<file path="src/rtl/alu_pkg.sv">
// alu_pkg: shared constants for the execute-stage ALU issue path.
//   - ALU control codes driven on alu_control
//   - major opcode values (instruction[6:0])
//   - forwarding-select encodings for fwd_a_sel / fwd_b_sel
//   - operand2 source select and issue-stage state encodings
package alu_pkg;

  localparam logic [3:0] ALU_ADD  = 4'b0000;
  localparam logic [3:0] ALU_SUB  = 4'b0001;
  localparam logic [3:0] ALU_AND  = 4'b0010;
  localparam logic [3:0] ALU_OR   = 4'b0011;
  localparam logic [3:0] ALU_XOR  = 4'b0100;
  localparam logic [3:0] ALU_SLT  = 4'b0101;
  localparam logic [3:0] ALU_SLL  = 4'b0110;
  localparam logic [3:0] ALU_SRL  = 4'b0111;
  localparam logic [3:0] ALU_PASS = 4'b1000;

  localparam logic [6:0] OP_R      = 7'b0110011;
  localparam logic [6:0] OP_RW     = 7'b0111011;
  localparam logic [6:0] OP_I      = 7'b0010011;
  localparam logic [6:0] OP_IW     = 7'b0011011;
  localparam logic [6:0] OP_LOAD   = 7'b0000011;
  localparam logic [6:0] OP_STORE  = 7'b0100011;
  localparam logic [6:0] OP_BRANCH = 7'b1100011;
  localparam logic [6:0] OP_LUI    = 7'b0110111;
  localparam logic [6:0] OP_AUIPC  = 7'b0010111;
  localparam logic [6:0] OP_JAL    = 7'b1101111;
  localparam logic [6:0] OP_JALR   = 7'b1100111;

  localparam logic [1:0] FWD_REG    = 2'b00;
  localparam logic [1:0] FWD_EX_MEM = 2'b01;
  localparam logic [1:0] FWD_MEM_WB = 2'b10;

  typedef enum logic [1:0] {OP2_RS2, OP2_IMM, OP2_FOUR} op2_sel_e;

  typedef enum logic [1:0] {ST_EMPTY, ST_FULL, ST_SKID} issue_state_e;

  // Full-width integer ops shared by R and I formats. Returns {illegal, ctrl}.
  function automatic logic [4:0] int_op_ctrl(input logic [2:0] f3, input logic sub);
    logic [4:0] r;
    case (f3)
      3'b000:  r = {1'b0, sub ? ALU_SUB : ALU_ADD};
      3'b111:  r = {1'b0, ALU_AND};
      3'b110:  r = {1'b0, ALU_OR};
      3'b100:  r = {1'b0, ALU_XOR};
      3'b010:  r = {1'b0, ALU_SLT};
      3'b001:  r = {1'b0, ALU_SLL};
      3'b101:  r = {1'b0, ALU_SRL};
      default: r = {1'b1, ALU_ADD};
    endcase
    return r;
  endfunction

endpackage

</file>
<file path="src/rtl/alu_ctrl_decode.sv">
// alu_ctrl_decode: combinational decode of opcode/funct3/funct7_5.
// Ports:
//   opcode_i, funct3_i, funct7_5_i : instruction fields
//   alu_control_o : ALU operation code (ADD when illegal)
//   word_op_o     : 32-bit operation
//   illegal_o     : unsupported encoding
//   op1_pc_o      : operand1 comes from PC instead of forwarded rs1
//   op2_sel_o     : operand2 source (forwarded rs2 / imm / constant 4)
module alu_ctrl_decode
  import alu_pkg::*;
(
  input  logic [6:0] opcode_i,
  input  logic [2:0] funct3_i,
  input  logic       funct7_5_i,
  output logic [3:0] alu_control_o,
  output logic       word_op_o,
  output logic       illegal_o,
  output logic       op1_pc_o,
  output op2_sel_e   op2_sel_o
);

  logic [4:0] int_r;

  always_comb begin
    alu_control_o = ALU_ADD;
    word_op_o     = 1'b0;
    illegal_o     = 1'b0;
    op1_pc_o      = 1'b0;
    op2_sel_o     = OP2_RS2;
    int_r         = 5'b0;
    case (opcode_i)
      OP_R: begin
        int_r         = int_op_ctrl(funct3_i, funct7_5_i);
        {illegal_o, alu_control_o} = int_r;
      end
      OP_I: begin
        // funct7_5 on an immediate ADD is an immediate bit, never SUB
        int_r         = int_op_ctrl(funct3_i, 1'b0);
        {illegal_o, alu_control_o} = int_r;
        op2_sel_o     = OP2_IMM;
      end
      OP_RW, OP_IW: begin
        word_op_o = 1'b1;
        if (opcode_i == OP_IW) op2_sel_o = OP2_IMM;
        case (funct3_i)
          3'b000:  alu_control_o = (opcode_i == OP_RW && funct7_5_i) ? ALU_SUB : ALU_ADD;
          3'b001:  alu_control_o = ALU_SLL;
          3'b101:  alu_control_o = ALU_SRL;
          default: illegal_o     = 1'b1;
        endcase
      end
      OP_LOAD, OP_STORE: op2_sel_o = OP2_IMM;
      OP_BRANCH:         alu_control_o = ALU_SUB;
      OP_LUI: begin
        alu_control_o = ALU_PASS;
        op2_sel_o     = OP2_IMM;
      end
      OP_AUIPC: begin
        op1_pc_o  = 1'b1;
        op2_sel_o = OP2_IMM;
      end
      OP_JAL, OP_JALR: begin
        op1_pc_o  = 1'b1;
        op2_sel_o = OP2_FOUR;
      end
      default: illegal_o = 1'b1;
    endcase
    // An illegal word op carries no meaningful width
    if (illegal_o) begin
      alu_control_o = ALU_ADD;
      word_op_o     = 1'b0;
    end
  end

endmodule

</file>
<file path="src/rtl/alu_issue_stage.sv">
// alu_issue_stage: decodes, forwards and registers ALU operands toward execute
// behind a valid/ready handshake with a one-entry skid buffer, so in_ready is
// a pure flop output and never depends combinationally on out_ready.
// Ports:
//   clk, rst, flush          : clock, sync active-high reset, sync flush
//   in_valid / in_ready      : decode-side handshake
//   opcode, funct3, funct7_5 : instruction fields
//   pc, rs1_data, rs2_data, imm, fwd_a_sel, fwd_b_sel,
//   ex_mem_result, mem_wb_result : operand sources
//   out_valid / out_ready    : execute-side handshake
//   operand1, operand2, alu_control, word_op, store_data, illegal : issued op
//   issued_cnt, stall_cnt    : performance counters (ALU_ISSUE_PERF_EN),
//                              tied to zero when the macro is undefined
module alu_issue_stage
  import alu_pkg::*;
#(
  parameter int              XLEN       = 64,
  parameter logic [XLEN-1:0] RST_PC_OPS = '0
) (
  input  logic            clk,
  input  logic            rst,
  input  logic            flush,
  input  logic            in_valid,
  output logic            in_ready,
  input  logic [6:0]      opcode,
  input  logic [2:0]      funct3,
  input  logic            funct7_5,
  input  logic [XLEN-1:0] pc,
  input  logic [XLEN-1:0] rs1_data,
  input  logic [XLEN-1:0] rs2_data,
  input  logic [XLEN-1:0] imm,
  input  logic [1:0]      fwd_a_sel,
  input  logic [1:0]      fwd_b_sel,
  input  logic [XLEN-1:0] ex_mem_result,
  input  logic [XLEN-1:0] mem_wb_result,
  output logic            out_valid,
  input  logic            out_ready,
  output logic [XLEN-1:0] operand1,
  output logic [XLEN-1:0] operand2,
  output logic [3:0]      alu_control,
  output logic            word_op,
  output logic [XLEN-1:0] store_data,
  output logic            illegal,
  output logic [31:0]     issued_cnt,
  output logic [31:0]     stall_cnt
);

  typedef struct packed {
    logic [XLEN-1:0] op1;
    logic [XLEN-1:0] op2;
    logic [XLEN-1:0] sdata;
    logic [3:0]      ctrl;
    logic            word_op;
    logic            illegal;
  } entry_t;

  issue_state_e state_q, state_d;
  entry_t       out_q, skid_q, new_op, rst_entry;

  logic [3:0]      dec_ctrl;
  logic            dec_word, dec_illegal, dec_op1_pc;
  op2_sel_e        dec_op2_sel;
  logic [XLEN-1:0] fwd_a, fwd_b;
  logic            accept, xfer_out;

  alu_ctrl_decode u_decode (
    .opcode_i      (opcode),
    .funct3_i      (funct3),
    .funct7_5_i    (funct7_5),
    .alu_control_o (dec_ctrl),
    .word_op_o     (dec_word),
    .illegal_o     (dec_illegal),
    .op1_pc_o      (dec_op1_pc),
    .op2_sel_o     (dec_op2_sel)
  );

  always_comb begin
    case (fwd_a_sel)
      FWD_EX_MEM: fwd_a = ex_mem_result;
      FWD_MEM_WB: fwd_a = mem_wb_result;
      default:    fwd_a = rs1_data;
    endcase
    case (fwd_b_sel)
      FWD_EX_MEM: fwd_b = ex_mem_result;
      FWD_MEM_WB: fwd_b = mem_wb_result;
      default:    fwd_b = rs2_data;
    endcase
  end

  always_comb begin
    new_op.op1 = dec_op1_pc ? pc : fwd_a;
    case (dec_op2_sel)
      OP2_IMM:  new_op.op2 = imm;
      OP2_FOUR: new_op.op2 = XLEN'(4);
      default:  new_op.op2 = fwd_b;
    endcase
    new_op.sdata   = fwd_b;
    new_op.ctrl    = dec_ctrl;
    new_op.word_op = dec_word;
    new_op.illegal = dec_illegal;
  end

  assign rst_entry = '{op1: RST_PC_OPS, op2: RST_PC_OPS, sdata: RST_PC_OPS,
                       ctrl: ALU_ADD, word_op: 1'b0, illegal: 1'b0};

  assign accept   = in_valid && in_ready;
  assign xfer_out = out_valid && out_ready;

  // State register
  always_ff @(posedge clk) begin
    if (rst || flush) state_q <= ST_EMPTY;
    else              state_q <= state_d;
  end

  // Next state
  always_comb begin
    state_d = state_q;
    case (state_q)
      ST_EMPTY: if (accept) state_d = ST_FULL;
      ST_FULL: begin
        if (accept && !out_ready)      state_d = ST_SKID;
        else if (!accept && out_ready) state_d = ST_EMPTY;
      end
      ST_SKID:  if (out_ready) state_d = ST_FULL;
      default:  state_d = ST_EMPTY;
    endcase
  end

  // Outputs
  always_comb begin
    out_valid = (state_q != ST_EMPTY);
    in_ready  = (state_q != ST_SKID);
  end

  // Payload: the output register takes a new op when the slot is free or being
  // drained this cycle; otherwise the new op parks in the skid entry.
  always_ff @(posedge clk) begin
    if (rst || flush) begin
      out_q  <= rst_entry;
      skid_q <= rst_entry;
    end else begin
      if (state_q == ST_SKID) begin
        if (out_ready) out_q <= skid_q;
      end else if (accept) begin
        if (state_q == ST_EMPTY || out_ready) out_q  <= new_op;
        else                                  skid_q <= new_op;
      end
    end
  end

  assign operand1    = out_q.op1;
  assign operand2    = out_q.op2;
  assign store_data  = out_q.sdata;
  assign alu_control = out_q.ctrl;
  assign word_op     = out_q.word_op;
  assign illegal     = out_q.illegal;

`ifdef ALU_ISSUE_PERF_EN
  logic [31:0] issued_cnt_q, stall_cnt_q;

  // Counters survive flush; only reset clears them
  always_ff @(posedge clk) begin
    if (rst) begin
      issued_cnt_q <= '0;
      stall_cnt_q  <= '0;
    end else begin
      if (xfer_out)               issued_cnt_q <= issued_cnt_q + 32'd1;
      if (out_valid && !out_ready) stall_cnt_q <= stall_cnt_q + 32'd1;
    end
  end

  assign issued_cnt = issued_cnt_q;
  assign stall_cnt  = stall_cnt_q;
`else
  logic unused_perf;
  assign unused_perf = xfer_out;
  assign issued_cnt  = '0;
  assign stall_cnt   = '0;
`endif

endmodule

</file>
<file path="config.mk">
export PLATFORM = ihp-sg13g2
export DESIGN_NAME = alu_issue_stage
export DESIGN_NICKNAME = d
export VERILOG_FILES = /design/src/rtl/alu_pkg.sv /design/src/rtl/alu_ctrl_decode.sv /design/src/rtl/alu_issue_stage.sv
export SDC_FILE = /design/constraint.sdc
export NUM_CORES = 1
export LEC_CHECK = 0
export BUFFER_PORTS_ARGS = -buffer_cell sg13g2_buf_2
export CAP_MARGIN = 10
export CORE_ASPECT_RATIO = 0.5
export CORE_MARGIN = 20
export CORE_UTILIZATION = 51
export DETAILED_ROUTE_END_ITERATION = 8
export HOLD_SLACK_MARGIN = 0.02
export PLACE_DENSITY = 0.79
export SLEW_MARGIN = 20
export SYNTH_ARGS = -nofsm -noshare
export SYNTH_HDL_FRONTEND = slang
export SYNTH_SLANG_ARGS = --single-unit
</file>
<file path="constraint.sdc">
create_clock -name clk -period 1.1 [get_ports clk]
set_input_delay 0.165 -clock clk [delete_from_list [all_inputs] [get_ports clk]]
set_output_delay 0.165 -clock clk [all_outputs]
set_load 0.05 [all_outputs]
</file>
<file path="ihp-sg13g2_excerpts/config.mk">
# Some lines of ihp-sg13g2/config.mk
# The design's config.mk overrides what is set with ?=.
export DONT_USE_CELLS += \
sg13g2_lgcp_1 \
sg13g2_sighold \
sg13g2_slgcp_1 \
sg13g2_dfrbp_2
export MIN_ROUTING_LAYER    ?= Metal2
export MAX_ROUTING_LAYER    ?= Metal5
</file>
<file path="ihp-sg13g2_excerpts/tech.lef">
# Some lines of ihp-sg13g2/lef/sg13g2_tech.lef
LAYER Metal2
  TYPE ROUTING ;
  DIRECTION VERTICAL ;
  PITCH 0.48 ;
  WIDTH 0.20 ;
END Metal2
LAYER Metal3
  TYPE ROUTING ;
  DIRECTION HORIZONTAL ;
  PITCH 0.42 ;
  WIDTH 0.20 ;
END Metal3
LAYER Metal4
  TYPE ROUTING ;
  DIRECTION VERTICAL ;
  PITCH 0.48 ;
  WIDTH 0.20 ;
END Metal4
LAYER Metal5
  TYPE ROUTING ;
  DIRECTION HORIZONTAL ;
  PITCH 0.42 ;
  WIDTH 0.20 ;
END Metal5
# Some lines of ihp-sg13g2/lef/sg13g2_stdcell.lef
SITE CoreSite
  CLASS CORE ;
  SIZE 0.48 BY 3.78 ;
END CoreSite
</file>
<file path="ihp-sg13g2_excerpts/setRC.tcl">
# Some lines of ihp-sg13g2/setRC.tcl
# Resistance in kohm and capacitance in pF, per um of wire. Final timing uses extracted values instead.
set_layer_rc -layer Metal2 -resistance 2.53519E-03 -capacitance 1.69121E-04
set_layer_rc -layer Metal3 -resistance 1.54329E-03 -capacitance 1.82832E-04
set_layer_rc -layer Metal4 -resistance 6.31424E-04 -capacitance 1.66454E-04
set_layer_rc -layer Metal5 -resistance 6.84051E-04 -capacitance 8.57431E-05
set_wire_rc -signal -resistance 2.07259E-03 -capacitance 1.73072E-04
set_wire_rc -clock -resistance 2.48603E-03 -capacitance 1.44812E-04
</file>
<file path="ihp-sg13g2_excerpts/cells.lib">
/* Excerpt of the cell library that the flow read, with its values unchanged. Cells: for some kinds
   of gate, the type with the most total area after synthesis (run 1). It also covers part of the
   worst setup path after layout (run 1). Delay tables are given for some arcs of that path. Other
   cells, attributes and tables are omitted. */
/* ihp-sg13g2/lib/sg13g2_stdcell_typ_1p20V_25C.lib */
library (sg13g2_stdcell_typ_1p20V_25C) {
  delay_model : table_lookup;
  capacitive_load_unit (1,pf);
  leakage_power_unit : "1pW";
  time_unit : "1ns";
  voltage_unit : "1V";
  nom_temperature : 25;
  nom_voltage : 1.2;
  operating_conditions (sg13g2_stdcell_typ_1p20V_25C) {
    process : 1;
    temperature : 25;
    voltage : 1.2;
  }
  lu_table_template (TIMING_DELAY_7x7ds1) {
    variable_1 : input_net_transition;
    variable_2 : total_output_net_capacitance;
  }
  cell (sg13g2_buf_8) {
    area : 23.5872;
    pin (X) {
      direction : "output";
      function : "A";
      max_capacitance : 2.4;
      timing () {
        related_pin : "A";
        timing_sense : positive_unate;
        timing_type : combinational;
        cell_rise (TIMING_DELAY_7x7ds1) {
          index_1 ("0.0186, 0.0966, 0.174, 0.3294, 0.6408, 1.263, 2.5074");
          index_2 ("0.001, 0.1872, 0.312, 0.5184, 0.864, 1.44, 2.4");
          values ( \
            "0.0558704, 0.128711, 0.172578, 0.244419, 0.365035, 0.565099, 0.898737", \
            "0.0936785, 0.167695, 0.211413, 0.283443, 0.403843, 0.604508, 0.938082", \
            "0.118276, 0.194256, 0.23788, 0.309986, 0.430223, 0.630608, 0.964049", \
            "0.153844, 0.234287, 0.277558, 0.348997, 0.468887, 0.668695, 1.00243", \
            "0.202884, 0.292883, 0.335451, 0.406911, 0.526009, 0.725633, 1.05896", \
            "0.269509, 0.377137, 0.419155, 0.489546, 0.608051, 0.806617, 1.13888", \
            "0.359444, 0.487487, 0.536873, 0.606497, 0.725066, 0.923544, 1.25452" \
          );
        }
      }
    }
    pin (A) {
      direction : "input";
      capacitance : 0.00856578;
    }
  }
  cell (sg13g2_dfrbpq_1) {
    area : 48.9888;
    cell_leakage_power : 510.516;
    pin (Q) {
      direction : "output";
      function : "IQ";
      max_capacitance : 0.3;
    }
    pin (CLK) {
      direction : "input";
      capacitance : 0.00276968;
    }
    pin (D) {
      direction : "input";
      capacitance : 0.00141962;
    }
    pin (RESET_B) {
      direction : "input";
      capacitance : 0.00508666;
    }
    ff (IQ,IQN) {
      clear : "RESET_B'";
      clocked_on : "CLK";
      next_state : "D";
    }
  }
  cell (sg13g2_dfrbpq_2) {
    area : 50.8032;
    pin (Q) {
      direction : "output";
      function : "IQ";
      max_capacitance : 0.6;
      timing () {
        related_pin : "CLK";
        timing_sense : non_unate;
        timing_type : rising_edge;
        cell_rise (TIMING_DELAY_7x7ds1) {
          index_1 ("0.0186, 0.0966, 0.174, 0.3294, 0.6408, 1.263, 2.5074");
          index_2 ("0.001, 0.0468, 0.078, 0.1296, 0.216, 0.36, 0.6");
          values ( \
            "0.167479, 0.239245, 0.282804, 0.354412, 0.474129, 0.673521, 1.006", \
            "0.205028, 0.276785, 0.320311, 0.392013, 0.511729, 0.711206, 1.04357", \
            "0.230715, 0.302456, 0.345941, 0.417511, 0.537241, 0.736556, 1.0695", \
            "0.269105, 0.340814, 0.384362, 0.455974, 0.575667, 0.774967, 1.10725", \
            "0.3243, 0.396061, 0.439583, 0.511148, 0.630938, 0.830225, 1.16242", \
            "0.400433, 0.47233, 0.515871, 0.587529, 0.707205, 0.906748, 1.23883", \
            "0.502744, 0.575123, 0.618683, 0.690349, 0.810033, 1.00941, 1.34157" \
          );
        }
      }
    }
    pin (CLK) {
      direction : "input";
      capacitance : 0.00277906;
    }
    pin (D) {
      direction : "input";
      capacitance : 0.00142328;
    }
    pin (RESET_B) {
      direction : "input";
      capacitance : 0.00513072;
    }
    ff (IQ,IQN) {
      clear : "RESET_B'";
      clocked_on : "CLK";
      next_state : "D";
    }
  }
  cell (sg13g2_mux2_1) {
    area : 18.144;
    cell_leakage_power : 246.339;
    pin (X) {
      direction : "output";
      function : "(!S*A0)+(S*A1)";
      max_capacitance : 0.3;
    }
    pin (A0) {
      direction : "input";
      capacitance : 0.00278055;
    }
    pin (A1) {
      direction : "input";
      capacitance : 0.00288461;
    }
    pin (S) {
      direction : "input";
      capacitance : 0.00505031;
    }
  }
  cell (sg13g2_nand3_1) {
    area : 9.072;
    cell_leakage_power : 87.1848;
    pin (Y) {
      direction : "output";
      function : "!(A*B*C)";
      max_capacitance : 0.3;
    }
    pin (A) {
      direction : "input";
      capacitance : 0.00287977;
    }
    pin (B) {
      direction : "input";
      capacitance : 0.00300949;
    }
    pin (C) {
      direction : "input";
      capacitance : 0.00297917;
    }
  }
  cell (sg13g2_o21ai_1) {
    area : 9.072;
    cell_leakage_power : 126.64;
    pin (Y) {
      direction : "output";
      function : "!((A1+A2)*B1)";
      max_capacitance : 0.3;
    }
    pin (A1) {
      direction : "input";
      capacitance : 0.00337155;
    }
    pin (A2) {
      direction : "input";
      capacitance : 0.0033406;
    }
    pin (B1) {
      direction : "input";
      capacitance : 0.00320963;
    }
  }
}
</file>
# --- The excerpt's cells in the synthesized netlist (run 1) ---
synth_cells_by_type:
  columns: ["lib_cell", "n", "area_um2"]
  rows:
  - ["dfrbpq_1", 398, 19497.5]
  - ["mux2_1", 326, 5914.9]
  - ["o21ai_1", 395, 3583.4]
  - ["nand3_1", 265, 2404.1]
  - ["buf_8", 45, 1061.4]
  - ["other types (32)", 1499, 15019.6]
  - ["all cells", 2928, 47481.0]

# --- Worst setup path after layout (run 1), arc by arc ---
# With extracted wires. A load is pins plus wire; the timer also models wire resistance, so a delay can differ from the table's value at that load.
layout_launch:
  path_type: "reg-to-reg"
  launch_clock_arrival_ns: 0.2848
layout_arcs:
  columns: ["lib_cell", "pins", "edges", "input_wire_delay_ns", "input_slew_ns", "output_load_pF", "cell_delay_ns"]
  rows:
  - ["dfrbpq_2", "CLK to Q", "rise to rise", 0.0000, 0.0263, 0.0314, 0.2182]
  - ["mux2_2", "S to X", "rise to fall", 0.0012, 0.0746, 0.0225, 0.2207]
  - ["a21oi_2", "A1 to Y", "fall to rise", 0.0004, 0.0651, 0.0184, 0.1106]
  - ["buf_8", "A to X", "rise to rise", 0.0001, 0.1018, 0.1137, 0.1376]
  - ["buf_8", "A to X", "rise to rise", 0.0005, 0.0702, 0.0201, 0.0884]
  - ["buf_16", "A to X", "rise to rise", 0.0003, 0.0256, 0.0498, 0.0686]
  - ["buf_16", "A to X", "rise to rise", 0.0016, 0.0260, 0.0795, 0.0743]
  - ["buf_16", "A to X", "rise to rise", 0.0019, 0.0328, 0.0250, 0.0675]
  - ["nand3_1", "A to Y", "rise to fall", 0.0004, 0.0207, 0.0158, 0.1349]
  - ["o21ai_1", "B1 to Y", "fall to rise", 0.0004, 0.1522, 0.0104, 0.1067]
layout_capture:
  t_arrival_ns: 1.5193
  required_time_ns: 1.2350
  setup_slack_ns: -0.2843

==> summary.json, run 1 <==
{
  "status": {"value": "finished with violations"},
  "failed_checks": {"value": "negative setup slack"},
  "max-clock-path-buffers": {"value": 3},
  "rr_endpoint": {"value": "operand2[49]"},
  "die_height": {"value": 256, "unit": "um"},
  "worst-setup-path-type": {"value": "flip-flop to flip-flop"},
  "cts.htree.levels": {"value": 3},
  "fin_worst_skew": {"value": 10.6, "unit": "ps"},
  "post-dp-hpwl": {"value": 121000, "unit": "um"},
  "post-place-cells": {"value": 4347},
  "overflow": {"value": 0},
  "firstDrtPassIters": {"value": 5},
  "worstSkewPairLatency": {"value": 300, "unit": "ps"},
  "finalCritPeriodShare": {"value": 1.26},
  "stdcell_area": {"value": 0.0698, "unit": "mm^2"},
  "pwr-share-clk": {"value": 0.321},
  "grt_setup_unrepaired": {"value": "yes"},
  "rrSetupSlack": {"value": -280, "unit": "ps"},
  "num_tap_cells": {"value": 0},
  "final_antenna_net_count": {"value": 0},
  "finalSetupViolations": {"value": 395},
  "number_of_max_fanout_violations_in_the_final_report": {"value": 0},
  "worst_path_arrival": {"value": 1520, "unit": "ps"},
  "n_antenna_cell": {"value": 0},
  "layout-area-overhead-vs-synth": {"value": 47.0, "unit": "%"},
  "worst_hold_slack": {"value": 88.1, "unit": "ps"},
  "drt_drc_violations_left": {"value": 0},
  "gr-usage-metal2": {"value": 0.411},
  "r2r.worst_path.cells": {"value": 9},
  "timing.final.ws_setup": {"value": -284, "unit": "ps"},
  "chipWidth": {"value": 472, "unit": "um"},
  "post_synth_instance_area": {"value": 0.0475, "unit": "mm^2"},
  "finish.net_count": {"value": 4900},
  "min_to": {"value": "skid_q[87]"},
  "critical_path.most_common_cell": {"value": "sg13g2_buf_16"},
  "post-route-min-period": {"value": 1380, "unit": "ps"},
  "global_route_wire_length_before_repair": {"value": 221000, "unit": "um"},
  "rows": {"value": 56},
  "power.share.combinational": {"value": 0.192},
  "fill_cells": {"value": 3261},
  "critical_path_buf_inv_count": {"value": 5},
  "metal3_wire_length": {"value": 65500, "unit": "um"},
  "io_buffer_count": {"value": 603},
  "r2r_start": {"value": "state_q[1]"},
  "cp-end-kind": {"value": "flip-flop"},
  "instances_no_fill": {"value": 4501},
  "synth.avg_cell_area": {"value": 16.2, "unit": "um^2"},
  "antenna_found_initial": {"value": 0},
  "synth.area.top_cells": {"value": "sg13g2_dfrbpq_1 41%, sg13g2_mux2_1 12%, sg13g2_o21ai_1 7.5%"},
  "syn_inst": {"value": 2928},
  "drt_first_iter_violations": {"value": 3383},
  "clockRootBuffer": {"value": "sg13g2_buf_16"},
  "number_of_sinks_on_the_clock_net": {"value": 398},
  "number_of_buffers_created_by_cts": {"value": 59},
  "hold_wc_startpoint": {"value": "imm[17]"},
  "design_power_total": {"value": 41.8, "unit": "mW"},
  "crit_slowest_cell": {"value": "sg13g2_dfrbpq_2"},
  "maxSlewViolCount": {"value": 0},
  "place_ws": {"value": -663, "unit": "ps"},
  "start_util": {"value": 0.520},
  "metal4RoutedLength": {"value": 25200, "unit": "um"},
  "die_area": {"value": 0.121, "unit": "mm^2"},
  "routed-via-count": {"value": 30600},
  "synth_top_area_cell": {"value": "sg13g2_dfrbpq_1"},
  "max_slew.worst_pin.slew": {"value": 316, "unit": "ps"},
  "synth.ff_latch_count": {"value": 398},
  "crit_required": {"value": 1230, "unit": "ps"},
  "wl_per_cell": {"value": 38.5, "unit": "um"},
  "synth_top_cell_area_share": {"value": 0.411},
  "cp_slowest_stage_delay": {"value": 220, "unit": "ps"},
  "clk_transition_reported_paths": {"value": 30, "unit": "ps"},
  "critPathTopFamily": {"value": "buffers and inverters"},
  "ys_warn_count": {"value": 1},
  "timing.max_cap.violations": {"value": 0},
  "ir_drop": {"value": 26.5, "unit": "mV"},
  "worst_setup_path_start_kind": {"value": "flip-flop"},
  "core_region_area": {"value": 0.0912, "unit": "mm^2"},
  "fin_util": {"value": 0.765},
  "io_pins": {"value": 668},
  "dpl_cell_area": {"value": 0.0610, "unit": "mm^2"},
  "worst-path-max-fanout": {"value": 7},
  "gr-usage-all-layers": {"value": 0.159},
  "place_congestion": {"value": 0.609},
  "hold_viol_final": {"value": 0},
  "totalNegativeSetupSlack": {"value": -45860, "unit": "ps"},
  "fmax": {"value": 722, "unit": "MHz"},
  "maximum_number_of_pins_on_one_net_before_global_route_repair": {"value": 9},
  "pwr_density_cell": {"value": 599, "unit": "mW/mm^2"},
  "synth_cell_type_count": {"value": 37},
  "gr-usage-metal3": {"value": 0.227},
  "leakagePower": {"value": 2140, "unit": "nW"},
  "clock_tree_from_tritoncts": {"value": "done"},
  "grt_use_metal4": {"value": 0.0197},
  "power_switching_share": {"value": 0.225},
  "worstHoldPathCells": {"value": 3},
  "fraction_of_power_consumed_by_sequential_logic": {"value": 0.486},
  "post_route_cells_drive_above_1_share": {"value": 0.329},
  "wl_metal2": {"value": 82200, "unit": "um"},
  "total_detailed_routing_wirelength": {"value": 173000, "unit": "um"},
  "intPower": {"value": 32.4, "unit": "mW"},
  "routed_via_density": {"value": 6.80},
  "seq_area_frac_synth": {"value": 0.411},
  "net-switching-power": {"value": 9.40, "unit": "mW"},
  "worst_slew_margin_rel": {"value": 0.874},
  "grt_pass1_vias": {"value": 27400},
  "path_cells": {"value": "mux2_2 > a21oi_2 > buf_8 > buf_8 > buf_16 > buf_16 > buf_16 > nand3_1 > o21ai_1"},
  "hold_bufs_inserted_after_cts": {"value": 0},
  "hp-class": {"value": "primary input to flip-flop"},
  "gr-max-usage-layer": {"value": "Metal2"}
}
## logic make-up after synthesis
group           Yosys count  synth area share
xor+xnor                  1          0.000306
compound gates          726             0.151
buf+inv                 438             0.105
flops                   398             0.411
other cells               2          0.000306
simple gates            977             0.183
mux                     386             0.150
## layout by cell type (no fill, tap or decap), drive strengths merged, types with 2 or more instances in the layout
master  netlist  layout
buf         368    1480
tiehi         1     398
dfrbpq      398     398
o21ai       395     395
mux2        386     386
a21oi       266     266
nand3       265     265
nand2       204     204
nor2        143     143
nand2b      133     133
nor3         77      77
inv          70      71
and2         68      68
tielo         1      64
a221oi       63      63
and4         63      63
nor2b         7       7
nand4         5       5
and3          3       3
or2           3       3
nand3b        2       2
or3           2       2
nor4          2       2
## how the worst max path moves through the flow
stage | startpoint | depth (start not counted) | slack (ps) | to
after floorplan | opcode[4] | 9 | -100 | operand1[42]
after global placement | fwd_b_sel[1] | 11 | -380 | store_data[6]
after detailed placement | opcode[4] | 10 | -660 | operand1[36]
after CTS | state_q[1] | 8 | -150 | operand1[10]
after global routing | state_q[1] | 9 | -300 | operand2[49]
final | state_q[1] | 9 | -280 | operand2[49]
## power by group through the flow
stage	Clock [mW]	Sequential, mW	Combinational (mW)
floorplan	0	21.0	3.19
global placement	0	20.5	6.41
detailed placement	0	20.5	6.54
CTS	13.1	20.3	7.31
global route	13.8	20.4	8.40
finish	13.4	20.4	8.05
## layer usage
metal | up-vias | share of wire
Metal1 | 13300 | -
Metal3 | 2841 | 0.38
Metal5 | - | 0.0026
Metal2 | 14400 | 0.47
Metal4 | 68 | 0.15
## worst reg2reg max path, delay by kind of cell, from the launching register on
family / cells / stage delay (ps)
compound gates: 2 / 220
mux: 1 / 220
buf+inv: 5 / 450
flops: 1 / 220
simple gates: 1 / 140
## sequential cells by signal, summed over array words and instances, names as in the netlist
signal and cells:
skid_q 198, state_q 2, illegal 1, operand1 64, operand2 64, word_op 1, store_data 64, alu_control 4
## cell type report
| type | instances | area, um^2 | area share |
|---|---|---|---|
| Clock buffer | 65 | 2950 | 0.0422 |
| Timing Repair Buffer | 1415 | 19700 | 0.283 |
| Tie cell | 462 | 3350 | 0.0480 |
| Inverter | 70 | 386 | 0.00554 |
| Sequential cell | 398 | 19500 | 0.279 |
| Multi-Input combinational cell | 2090 | 23900 | 0.342 |
| Clock inverter | 1 | 7.26 | 0.000104 |
## cells in the mapped netlist (all sizes together)
cell type	instances
mux2	386
tiehi	1
nor2b	7
nor2	143
a221oi	63
a21o	1
a22oi	1
a21oi	266
and4	63
or2	3
or3	2
nand3b	2
nand2b	133
inv	70
tielo	1
buf	368
and3	3
o21ai	395
xor2	1
nand3	265
nand2	204
dfrbpq	398
nor4	2
nor3	77
nand4	5
and2	68
## what timing repair did
action / 4_1_cts / 5_1_grt
setup buffers: 36 / 69
gates cloned: 0 / 0
endpoints found under the hold margin: 0 / 0
gates resized for setup: 338 / 246
endpoints found under the setup margin: 350 / 363
pin swaps: 142 / 126
(Power assumes the default switching activity.)
==> run 2: changes to the inputs <==
==> constraint.sdc (replaced) <==
create_clock -name clk -period 1.2 [get_ports clk]
set_input_delay 0.18 -clock clk [delete_from_list [all_inputs] [get_ports clk]]
set_output_delay 0.18 -clock clk [all_outputs]
set_load 0.05 [all_outputs]
==> summary.json, run 2 (synthesis results as in run 1) <==
{
  "rrSetupSlack": {"value": -90, "unit": "ps", "change": "was -280 ps"},
  "number_of_sinks_on_the_clock_net": {"value": 398, "change": "unchanged"},
  "overflow": {"value": 0, "change": "unchanged"},
  "finalCritPeriodShare": {"value": 1.08, "change": "was 1.26"},
  "totalNegativeSetupSlack": {"value": -2950, "unit": "ps", "change": "was -45860 ps"},
  "timing.max_cap.violations": {"value": 0, "change": "unchanged"},
  "finish.net_count": {"value": 4835, "change": "was 4900"},
  "layout-area-overhead-vs-synth": {"value": 38.1, "unit": "%", "change": "was 47.0%"},
  "worst-setup-path-type": {"value": "flip-flop to flip-flop", "change": "unchanged"},
  "largest_register_ff_count": {"value": 198, "change": "unchanged"},
  "leakagePower": {"value": 2200, "unit": "nW", "change": "was 2140 nW"},
  "io_pins": {"value": 668, "change": "unchanged"},
  "max_slew.worst_pin.slew": {"value": 272, "unit": "ps", "change": "was 316 ps"},
  "start_util": {"value": 0.520, "change": "unchanged"},
  "place_congestion": {"value": 0.612, "change": "was 0.609"},
  "status": {"value": "finished with violations", "change": "unchanged"},
  "maximum_number_of_pins_on_one_net_before_global_route_repair": {"value": 9, "change": "unchanged"},
  "number_of_buffers_created_by_cts": {"value": 59, "change": "unchanged"},
  "design_power_total": {"value": 37.2, "unit": "mW", "change": "was 41.8 mW"},
  "total_detailed_routing_wirelength": {"value": 146000, "unit": "um", "change": "was 173000 um"},
  "gr-usage-all-layers": {"value": 0.146, "change": "was 0.159"},
  "fmax": {"value": 773, "unit": "MHz", "change": "was 722 MHz"},
  "rr_endpoint": {"value": "operand2[54]", "change": "was operand2[49]"},
  "worst_setup_path_start_kind": {"value": "flip-flop", "change": "unchanged"},
  "clk_transition_reported_paths": {"value": 30, "unit": "ps", "change": "about the same"},
  "setup.worst_path.end": {"value": "operand2[54]", "change": "was operand2[49]"},
  "routed-via-count": {"value": 27700, "change": "was 30600"},
  "path_cells": {"value": "mux2_2 > a21oi_2 > buf_8 > buf_8 > buf_16 > buf_8 > buf_16 > nand3_1 > o21ai_1", "change": "was mux2_2 > a21oi_2 > buf_8 > buf_8 > buf_16 > buf_16 > buf_16 > nand3_1 > o21ai_1"},
  "critical_path_buf_inv_count": {"value": 5, "change": "unchanged"},
  "most-common-layout-cells": {"value": "733 x sg13g2_buf_2, 398 x sg13g2_tiehi, 396 x sg13g2_dfrbpq_1", "change": "was 707 x sg13g2_buf_2, 398 x sg13g2_tiehi, 396 x sg13g2_dfrbpq_1"},
  "cts.htree.levels": {"value": 3, "change": "unchanged"},
  "worstSkewPairLatency": {"value": 290, "unit": "ps", "change": "was 300 ps"},
  "grt_setup_unrepaired": {"value": "yes", "change": "unchanged"},
  "pwr_density_cell": {"value": 567, "unit": "mW/mm^2", "change": "was 599 mW/mm^2"},
  "worst_slew_margin_rel": {"value": 0.891, "change": "was 0.874"},
  "hold_bufs_inserted_after_cts": {"value": 0, "change": "unchanged"},
  "critical_path.startpoint": {"value": "state_q[1]", "change": "unchanged"},
  "drt_drc_violations_left": {"value": 0, "change": "unchanged"},
  "hp-class": {"value": "primary input to flip-flop", "change": "unchanged"},
  "clock_tree_from_tritoncts": {"value": "done", "change": "unchanged"},
  "grt_use_metal4": {"value": 0.0121, "change": "was 0.0197"},
  "instances_no_fill": {"value": 4436, "change": "was 4501"},
  "gr-max-usage-layer": {"value": "Metal2", "change": "unchanged"},
  "global_route_wire_length_before_repair": {"value": 205000, "unit": "um", "change": "was 221000 um"},
  "layout.cells.most_common": {"value": "sg13g2_buf_2", "change": "unchanged"},
  "drt_first_iter_violations": {"value": 2366, "change": "was 3383"},
  "rows": {"value": 56, "change": "unchanged"},
  "core_region_area": {"value": 0.0912, "unit": "mm^2", "change": "unchanged"},
  "hold_viol_final": {"value": 0, "change": "unchanged"},
  "top_register": {"value": "skid_q", "change": "unchanged"},
  "chipWidth": {"value": 472, "unit": "um", "change": "unchanged"},
  "io_buffer_count": {"value": 603, "change": "unchanged"},
  "worst_path_arrival": {"value": 1440, "unit": "ps", "change": "was 1520 ps"},
  "die_area": {"value": 0.121, "unit": "mm^2", "change": "unchanged"},
  "post-dp-hpwl": {"value": 118000, "unit": "um", "change": "was 121000 um"},
  "worst-path-stages": {"value": 9, "change": "unchanged"},
  "cp-end-kind": {"value": "flip-flop", "change": "unchanged"},
  "ir_drop": {"value": 13.4, "unit": "mV", "change": "was 26.5 mV"},
  "antenna_found_initial": {"value": 0, "change": "unchanged"},
  "place_ws": {"value": -457, "unit": "ps", "change": "was -663 ps"},
  "worst-path-max-fanout": {"value": 8, "change": "was 7"},
  "routed_via_density": {"value": 6.25, "change": "was 6.80"},
  "n_antenna_cell": {"value": 0, "change": "unchanged"},
  "timing.final.ws_setup": {"value": -92.9, "unit": "ps", "change": "was -284 ps"},
  "critical_path.most_common_cell": {"value": "sg13g2_buf_8", "change": "was sg13g2_buf_16"},
  "post_route_cells_drive_above_1_share": {"value": 0.285, "change": "was 0.329"},
  "grt_pass1_vias": {"value": 26400, "change": "was 27400"},
  "maxSlewViolCount": {"value": 0, "change": "unchanged"},
  "r2r.worst_path.cells": {"value": 9, "change": "unchanged"},
  "die_height": {"value": 256, "unit": "um", "change": "unchanged"},
  "critPathTopFamily": {"value": "buffers and inverters", "change": "unchanged"},
  "cp_slowest_stage_delay": {"value": 210, "unit": "ps", "change": "was 220 ps"},
  "crit_slowest_cell": {"value": "sg13g2_mux2_2", "change": "was sg13g2_dfrbpq_2"},
  "r2r_start": {"value": "state_q[1]", "change": "unchanged"},
  "fin_worst_skew": {"value": 7.94, "unit": "ps", "change": "was 10.6 ps"},
  "num_tap_cells": {"value": 0, "change": "unchanged"},
  "number_of_max_fanout_violations_in_the_final_report": {"value": 0, "change": "unchanged"},
  "clockRootBuffer": {"value": "sg13g2_buf_16", "change": "unchanged"},
  "post-place-cells": {"value": 4322, "change": "was 4347"},
  "final_antenna_net_count": {"value": 0, "change": "unchanged"},
  "failed_checks": {"value": "negative setup slack", "change": "unchanged"},
  "max-clock-path-buffers": {"value": 3, "change": "unchanged"},
  "firstDrtPassIters": {"value": 5, "change": "unchanged"},
  "post-route-min-period": {"value": 1290, "unit": "ps", "change": "was 1380 ps"},
  "stdcell_area": {"value": 0.0656, "unit": "mm^2", "change": "was 0.0698 mm^2"},
  "dpl_cell_area": {"value": 0.0600, "unit": "mm^2", "change": "was 0.0610 mm^2"},
  "gr-usage-metal3": {"value": 0.213, "change": "was 0.227"},
  "crit_required": {"value": 1350, "unit": "ps", "change": "was 1230 ps"},
  "finalSetupViolations": {"value": 100, "change": "was 395"},
  "gr-usage-metal2": {"value": 0.378, "change": "was 0.411"},
  "wl_per_cell": {"value": 33.0, "unit": "um", "change": "was 38.5 um"}
}
[run 2: changes by cell type in the layout (fill, tap and decap cells not counted), moves of 13 or more]
cell            delta
sg13g2_buf_8      -45
sg13g2_nor3_2     -28
sg13g2_a21oi_2    -24
sg13g2_buf_2      +26
sg13g2_buf_16     -66
sg13g2_nor2_1     +69
sg13g2_a21oi_1    +24
sg13g2_nor3_1     +28
sg13g2_nand2_1    +13
sg13g2_nor2_2     -69
sg13g2_nand2_2    -13
[run 2: worst reg2reg max path: cells and delay by family, from the launching register on]
family | cells | stage delay, ps
AND/OR/NAND/NOR | 1 | 90
buffers and inverters | 5 | 460
flip-flops | 1 | 200
multiplexers | 1 | 210
AO/OA/AOI/OAI | 2 | 180
[run 2: what timing repair did]
| action | 4_1_cts | 5_1_grt |
|---|---|---|
| setup endpoints to repair | 201 | 294 |
| setup buffers | 5 | 44 |
| resized for setup | 76 | 177 |
| pin swaps | 56 | 68 |
[run 2: where the power goes]
group	internal, mW	switching (mW)
Clock	7.87	4.20
Sequential	18.5	0.164
Combinational	2.90	3.55
[run 2: worst min path at each step]
stage | start | to | slack [ps] | cells past startpoint
after floorplan | skid_q[10] | skid_q[10] | 280 | 2
after global placement | operand2[7] | operand2[7] | 280 | 2
after detailed placement | operand2[9] | operand2[9] | 280 | 2
after CTS | imm[19] | skid_q[89] | 40 | 3
after global routing | imm[19] | skid_q[89] | 50 | 3
final | imm[19] | skid_q[89] | 100 | 3
[run 2: layout make-up]
class,instances,area (um^2)
inverters,70,388
repair buffers,1350,16100
clock buffers,65,2950
fillers,3950,25700
multi-input cells,2090,23200
clock inverters,1,7.26
tie cells,462,3350
flip-flops and latches,398,19500
[run 2: through the flow]
step,utilization,hold WS (ps)
2_1_floorplan,-,277
3_3_place_gp,0.658,277
3_5_place_dp,0.658,280
4_1_cts,0.698,35.8
5_1_grt,0.718,49.6
6_report,0.718,100
[run 2: metal layers]
| metal | vias to the layer above | wire (um) |
|---|---|---|
| Metal1 | 13100 | - |
| Metal2 | 12900 | 75800 |
| Metal3 | 1659 | 57200 |
| Metal4 | 29 | 13100 |
| Metal5 | - | 396 |
==> run 3: changes to the inputs <==
--- a/config.mk
+++ b/config.mk
@@ -10,10 +10,12 @@
 export CORE_ASPECT_RATIO = 0.5
 export CORE_MARGIN = 20
 export CORE_UTILIZATION = 51
+export CTS_CLUSTER_DIAMETER = 80
 export DETAILED_ROUTE_END_ITERATION = 8
 export HOLD_SLACK_MARGIN = 0.02
 export PLACE_DENSITY = 0.79
 export SLEW_MARGIN = 20
 export SYNTH_ARGS = -nofsm -noshare
 export SYNTH_HDL_FRONTEND = slang
+export SYNTH_HIERARCHICAL = 1
 export SYNTH_SLANG_ARGS = --single-unit
==> summary.json, run 3 <==
{
  "status": {"value": "finished with violations", "change": "unchanged"},
  "failed_checks": {"value": "negative setup slack", "change": "unchanged"},
  "seq_area_frac_synth": {"value": 0.410, "change": "was 0.411"},
  "overflow": {"value": 0, "change": "unchanged"},
  "antenna_found_initial": {"value": 0, "change": "unchanged"},
  "hp-class": {"value": "primary input to flip-flop", "change": "unchanged"},
  "finalCritPeriodShare": {"value": 1.04, "change": "was 1.08"},
  "finish.net_count": {"value": 4688, "change": "was 4835"},
  "hold_viol_final": {"value": 0, "change": "unchanged"},
  "instances_no_fill": {"value": 4290, "change": "was 4436"},
  "synth_cell_type_count": {"value": 34, "change": "was 37"},
  "place_congestion": {"value": 0.574, "change": "was 0.612"},
  "worst_path_arrival": {"value": 1410, "unit": "ps", "change": "was 1440 ps"},
  "worst_hold_slack": {"value": 124, "unit": "ps", "change": "was 100 ps"},
  "clk_transition_reported_paths": {"value": 30, "unit": "ps", "change": "about the same"},
  "maximum_number_of_pins_on_one_net_before_global_route_repair": {"value": 9, "change": "unchanged"},
  "place_ws": {"value": -415, "unit": "ps", "change": "was -457 ps"},
  "critical_path_buf_inv_count": {"value": 3, "change": "was 5"},
  "io_pins": {"value": 668, "change": "unchanged"},
  "r2r_start": {"value": "state_q[1]", "change": "unchanged"},
  "post-route-min-period": {"value": 1250, "unit": "ps", "change": "was 1290 ps"},
  "power_switching_share": {"value": 0.215, "change": "was 0.213"},
  "fraction_of_power_consumed_by_sequential_logic": {"value": 0.504, "change": "was 0.502"},
  "start_util": {"value": 0.520, "change": "about the same"},
  "core_region_area": {"value": 0.0913, "unit": "mm^2", "change": "was 0.0912 mm^2"},
  "synth.ff_latch_count": {"value": 398, "change": "unchanged"},
  "die_height": {"value": 256, "unit": "um", "change": "about the same"},
  "layout-area-overhead-vs-synth": {"value": 34.0, "unit": "%", "change": "was 38.1%"},
  "firstDrtPassIters": {"value": 5, "change": "unchanged"},
  "ys.flop_type": {"value": "sg13g2_dfrbpq_1", "change": "unchanged"},
  "ir_drop": {"value": 16.5, "unit": "mV", "change": "was 13.4 mV"},
  "rows": {"value": 56, "change": "unchanged"},
  "post-place-cells": {"value": 4194, "change": "was 4322"},
  "grt_pass1_vias": {"value": 25900, "change": "was 26400"},
  "r2r.worst_path.cells": {"value": 8, "change": "was 9"},
  "chipWidth": {"value": 472, "unit": "um", "change": "about the same"},
  "number_of_sinks_on_the_clock_net": {"value": 398, "change": "unchanged"},
  "max-clock-path-buffers": {"value": 3, "change": "unchanged"},
  "rrSetupSlack": {"value": -50, "unit": "ps", "change": "was -90 ps"},
  "critPathTopFamily": {"value": "buffers and inverters", "change": "unchanged"},
  "timing.max_cap.violations": {"value": 0, "change": "unchanged"},
  "clock_tree_from_tritoncts": {"value": "done", "change": "unchanged"},
  "critical_path.startpoint": {"value": "state_q[1]", "change": "unchanged"},
  "pwr-share-clk": {"value": 0.334, "change": "was 0.325"},
  "die_area": {"value": 0.121, "unit": "mm^2", "change": "about the same"},
  "finalSetupViolations": {"value": 66, "change": "was 100"},
  "intPower": {"value": 29.0, "unit": "mW", "change": "was 29.3 mW"},
  "cp_slowest_stage_delay": {"value": 200, "unit": "ps", "change": "was 210 ps"},
  "drt_first_iter_violations": {"value": 2484, "change": "was 2366"},
  "routed-via-count": {"value": 27500, "change": "was 27700"},
  "max_slew.worst_pin.slew": {"value": 240, "unit": "ps", "change": "was 272 ps"},
  "pwr_density_cell": {"value": 580, "unit": "mW/mm^2", "change": "was 567 mW/mm^2"},
  "number_of_buffers_created_by_cts": {"value": 60, "change": "was 59"},
  "fin_util": {"value": 0.698, "change": "was 0.718"},
  "post-synth-top-count-cell": {"value": "sg13g2_a21oi_1", "change": "was sg13g2_dfrbpq_1"},
  "synth_top_cell_area_share": {"value": 0.410, "change": "was 0.411"},
  "design_power_total": {"value": 36.9, "unit": "mW", "change": "was 37.2 mW"},
  "total_detailed_routing_wirelength": {"value": 155000, "unit": "um", "change": "was 146000 um"},
  "synth_top_area_cell": {"value": "sg13g2_dfrbpq_1", "change": "unchanged"},
  "most-common-layout-cells": {"value": "719 x sg13g2_buf_2, 489 x sg13g2_a21oi_1, 400 x sg13g2_mux2_1", "change": "was 733 x sg13g2_buf_2, 398 x sg13g2_tiehi, 396 x sg13g2_dfrbpq_1"},
  "setup.worst_path.end": {"value": "operand2[23]", "change": "was operand2[54]"},
  "ys_warn_count": {"value": 4, "change": "was 1"},
  "cp-end-kind": {"value": "flip-flop", "change": "unchanged"},
  "final_antenna_net_count": {"value": 0, "change": "unchanged"},
  "path_cells": {"value": "mux2_2 > a21oi_2 > buf_2 > nor2_2 > buf_8 > buf_2 > o21ai_1 > o21ai_1", "change": "was mux2_2 > a21oi_2 > buf_8 > buf_8 > buf_16 > buf_8 > buf_16 > nand3_1 > o21ai_1"},
  "drt_drc_violations_left": {"value": 0, "change": "unchanged"},
  "power.share.combinational": {"value": 0.161, "change": "was 0.174"},
  "number_of_max_fanout_violations_in_the_final_report": {"value": 0, "change": "unchanged"},
  "worstSkewPairLatency": {"value": 300, "unit": "ps", "change": "was 290 ps"},
  "post_synth_instance_area": {"value": 0.0475, "unit": "mm^2", "change": "about the same"},
  "worst_slew_margin_rel": {"value": 0.904, "change": "was 0.891"},
  "layout.cells.most_common": {"value": "sg13g2_buf_2", "change": "unchanged"},
  "num_tap_cells": {"value": 0, "change": "unchanged"},
  "maxSlewViolCount": {"value": 0, "change": "unchanged"},
  "grt_setup_unrepaired": {"value": "yes", "change": "unchanged"},
  "worst-path-max-fanout": {"value": 7, "change": "was 8"},
  "synth.area.top_cells": {"value": "sg13g2_dfrbpq_1 41%, sg13g2_mux2_1 15%, sg13g2_a21oi_1 9.9%", "change": "was sg13g2_dfrbpq_1 41%, sg13g2_mux2_1 12%, sg13g2_o21ai_1 7.5%"},
  "top_register": {"value": "skid_q", "change": "unchanged"},
  "timing.final.ws_setup": {"value": -52.2, "unit": "ps", "change": "was -92.9 ps"},
  "clockRootBuffer": {"value": "sg13g2_buf_16", "change": "unchanged"},
  "fmax": {"value": 799, "unit": "MHz", "change": "was 773 MHz"},
  "crit_required": {"value": 1360, "unit": "ps", "change": "was 1350 ps"},
  "gr-usage-all-layers": {"value": 0.154, "change": "was 0.146"},
  "synth.top_cells.by_count": {"value": "517 x sg13g2_a21oi_1, 402 x sg13g2_mux2_1, 398 x sg13g2_dfrbpq_1", "change": "was 398 x sg13g2_dfrbpq_1, 395 x sg13g2_o21ai_1, 326 x sg13g2_mux2_1"},
  "net-switching-power": {"value": 7.93, "unit": "mW", "change": "was 7.91 mW"},
  "worst_setup_path_start_kind": {"value": "flip-flop", "change": "unchanged"},
  "worst-setup-path-type": {"value": "flip-flop to flip-flop", "change": "unchanged"},
  "synth.avg_cell_area": {"value": 16.3, "unit": "um^2", "change": "was 16.2 um^2"},
  "routed_via_density": {"value": 6.42, "change": "was 6.25"},
  "fin_worst_skew": {"value": 13.0, "unit": "ps", "change": "was 7.94 ps"},
  "syn_inst": {"value": 2909, "change": "was 2928"},
  "largest_register_ff_count": {"value": 198, "change": "unchanged"},
  "worst-path-stages": {"value": 8, "change": "was 9"},
  "hold_bufs_inserted_after_cts": {"value": 0, "change": "unchanged"},
  "wl_per_cell": {"value": 36.1, "unit": "um", "change": "was 33.0 um"},
  "leakagePower": {"value": 2300, "unit": "nW", "change": "was 2200 nW"},
  "crit_slowest_cell": {"value": "sg13g2_dfrbpq_2", "change": "was sg13g2_mux2_2"},
  "post-dp-hpwl": {"value": 124000, "unit": "um", "change": "was 118000 um"},
  "global_route_wire_length_before_repair": {"value": 212000, "unit": "um", "change": "was 205000 um"},
  "n_antenna_cell": {"value": 0, "change": "unchanged"},
  "cts.htree.levels": {"value": 3, "change": "unchanged"},
  "post_route_cells_drive_above_1_share": {"value": 0.269, "change": "was 0.285"},
  "rr_endpoint": {"value": "operand2[23]", "change": "was operand2[54]"},
  "io_buffer_count": {"value": 603, "change": "unchanged"}
}
## run 3: cell types whose count changed after synthesis, sizes merged, moves of 68 or more
cell / previous run / this run
nand3: 265 / 3
a21oi: 266 / 518
nor2: 143 / 75
nand2: 204 / 384
nand2b: 133 / 40
## run 3: per-layer routing
| metal | GRT usage | routed length [um] | vias up | part of all wire |
|---|---|---|---|---|
| Metal1 | - | - | 12800 | - |
| Metal2 | 0.388 | 77200 | 12900 | 0.50 |
| Metal3 | 0.229 | 61900 | 1842 | 0.40 |
| Metal4 | 0.0169 | 15700 | 43 | 0.10 |
| Metal5 | 0.000279 | 379 | - | 0.0024 |
## run 3: tightest hold or removal path, stage by stage
cell	delay, ps
sg13g2_buf_2	60
sg13g2_a21oi_1	80
sg13g2_a21oi_1	60
## run 3: cells by family after synthesis
| family | count (synthesis) | share of synthesized area |
|---|---|---|
| and+or+nand+nor | 553 | 0.0890 |
| muxes | 441 | 0.170 |
| AOI/OAI and AO/OA | 1044 | 0.212 |
| other | 2 | 0.000305 |
| buffers and inverters | 469 | 0.118 |
| xor gates and xnor gates | 2 | 0.000611 |
| DFF | 398 | 0.410 |
## run 3: area by class of cell
class                           instances  area (um^2)
Timing Repair Buffer                 1253        14800
Sequential cell                       398        19500
Clock buffer                           66         2990
Inverter                               69          388
Fill cell                            4047        27600
Tie cell                              462         3350
Clock inverter                          2         16.3
Multi-Input combinational cell       2040        22700
## run 3: timing repair
| action | in CTS | in global routing |
|---|---|---|
| gates resized for setup | 46 | 192 |
| setup buffers | 7 | 23 |
| endpoints found under the hold margin | 0 | 0 |
| setup endpoints to repair | 213 | 241 |
| pin swaps | 12 | 65 |
## run 3: power groups by stage
| stage | clock (mW) | combinational [mW] | sequential (mW) |
|---|---|---|---|
| after global placement | 0 | 5.35 | 18.8 |
| after global routing | 12.8 | 6.28 | 18.6 |
| after CTS | 12.2 | 5.54 | 18.6 |
| after detailed placement | 0 | 5.47 | 18.8 |
| after floorplan | 0 | 3.05 | 19.2 |
| final | 12.3 | 5.96 | 18.6 |
## run 3: stage by stage
step / area [um^2] / TNS [ps]
finish: 63700 / -1130
global route: 63700 / -5590
CTS: 62100 / -16.3
detailed placement: 58700 / -91500
global placement: 58700 / -77160
floorplan: 50900 / -4250
## run 3: worst min-delay path by stage
| stage | end | from | depth (start not counted) |
|---|---|---|---|
| 3_5_place_dp | operand2[37] | operand2[37] | 2 |
| 2_1_floorplan | skid_q[0] | skid_q[0] | 2 |
| 4_1_cts | skid_q[99] | imm[29] | 3 |
| 5_1_grt | skid_q[76] | imm[6] | 3 |
| 6_report | skid_q[173] | pc[39] | 3 |
| 3_3_place_gp | operand2[62] | operand2[62] | 2 |
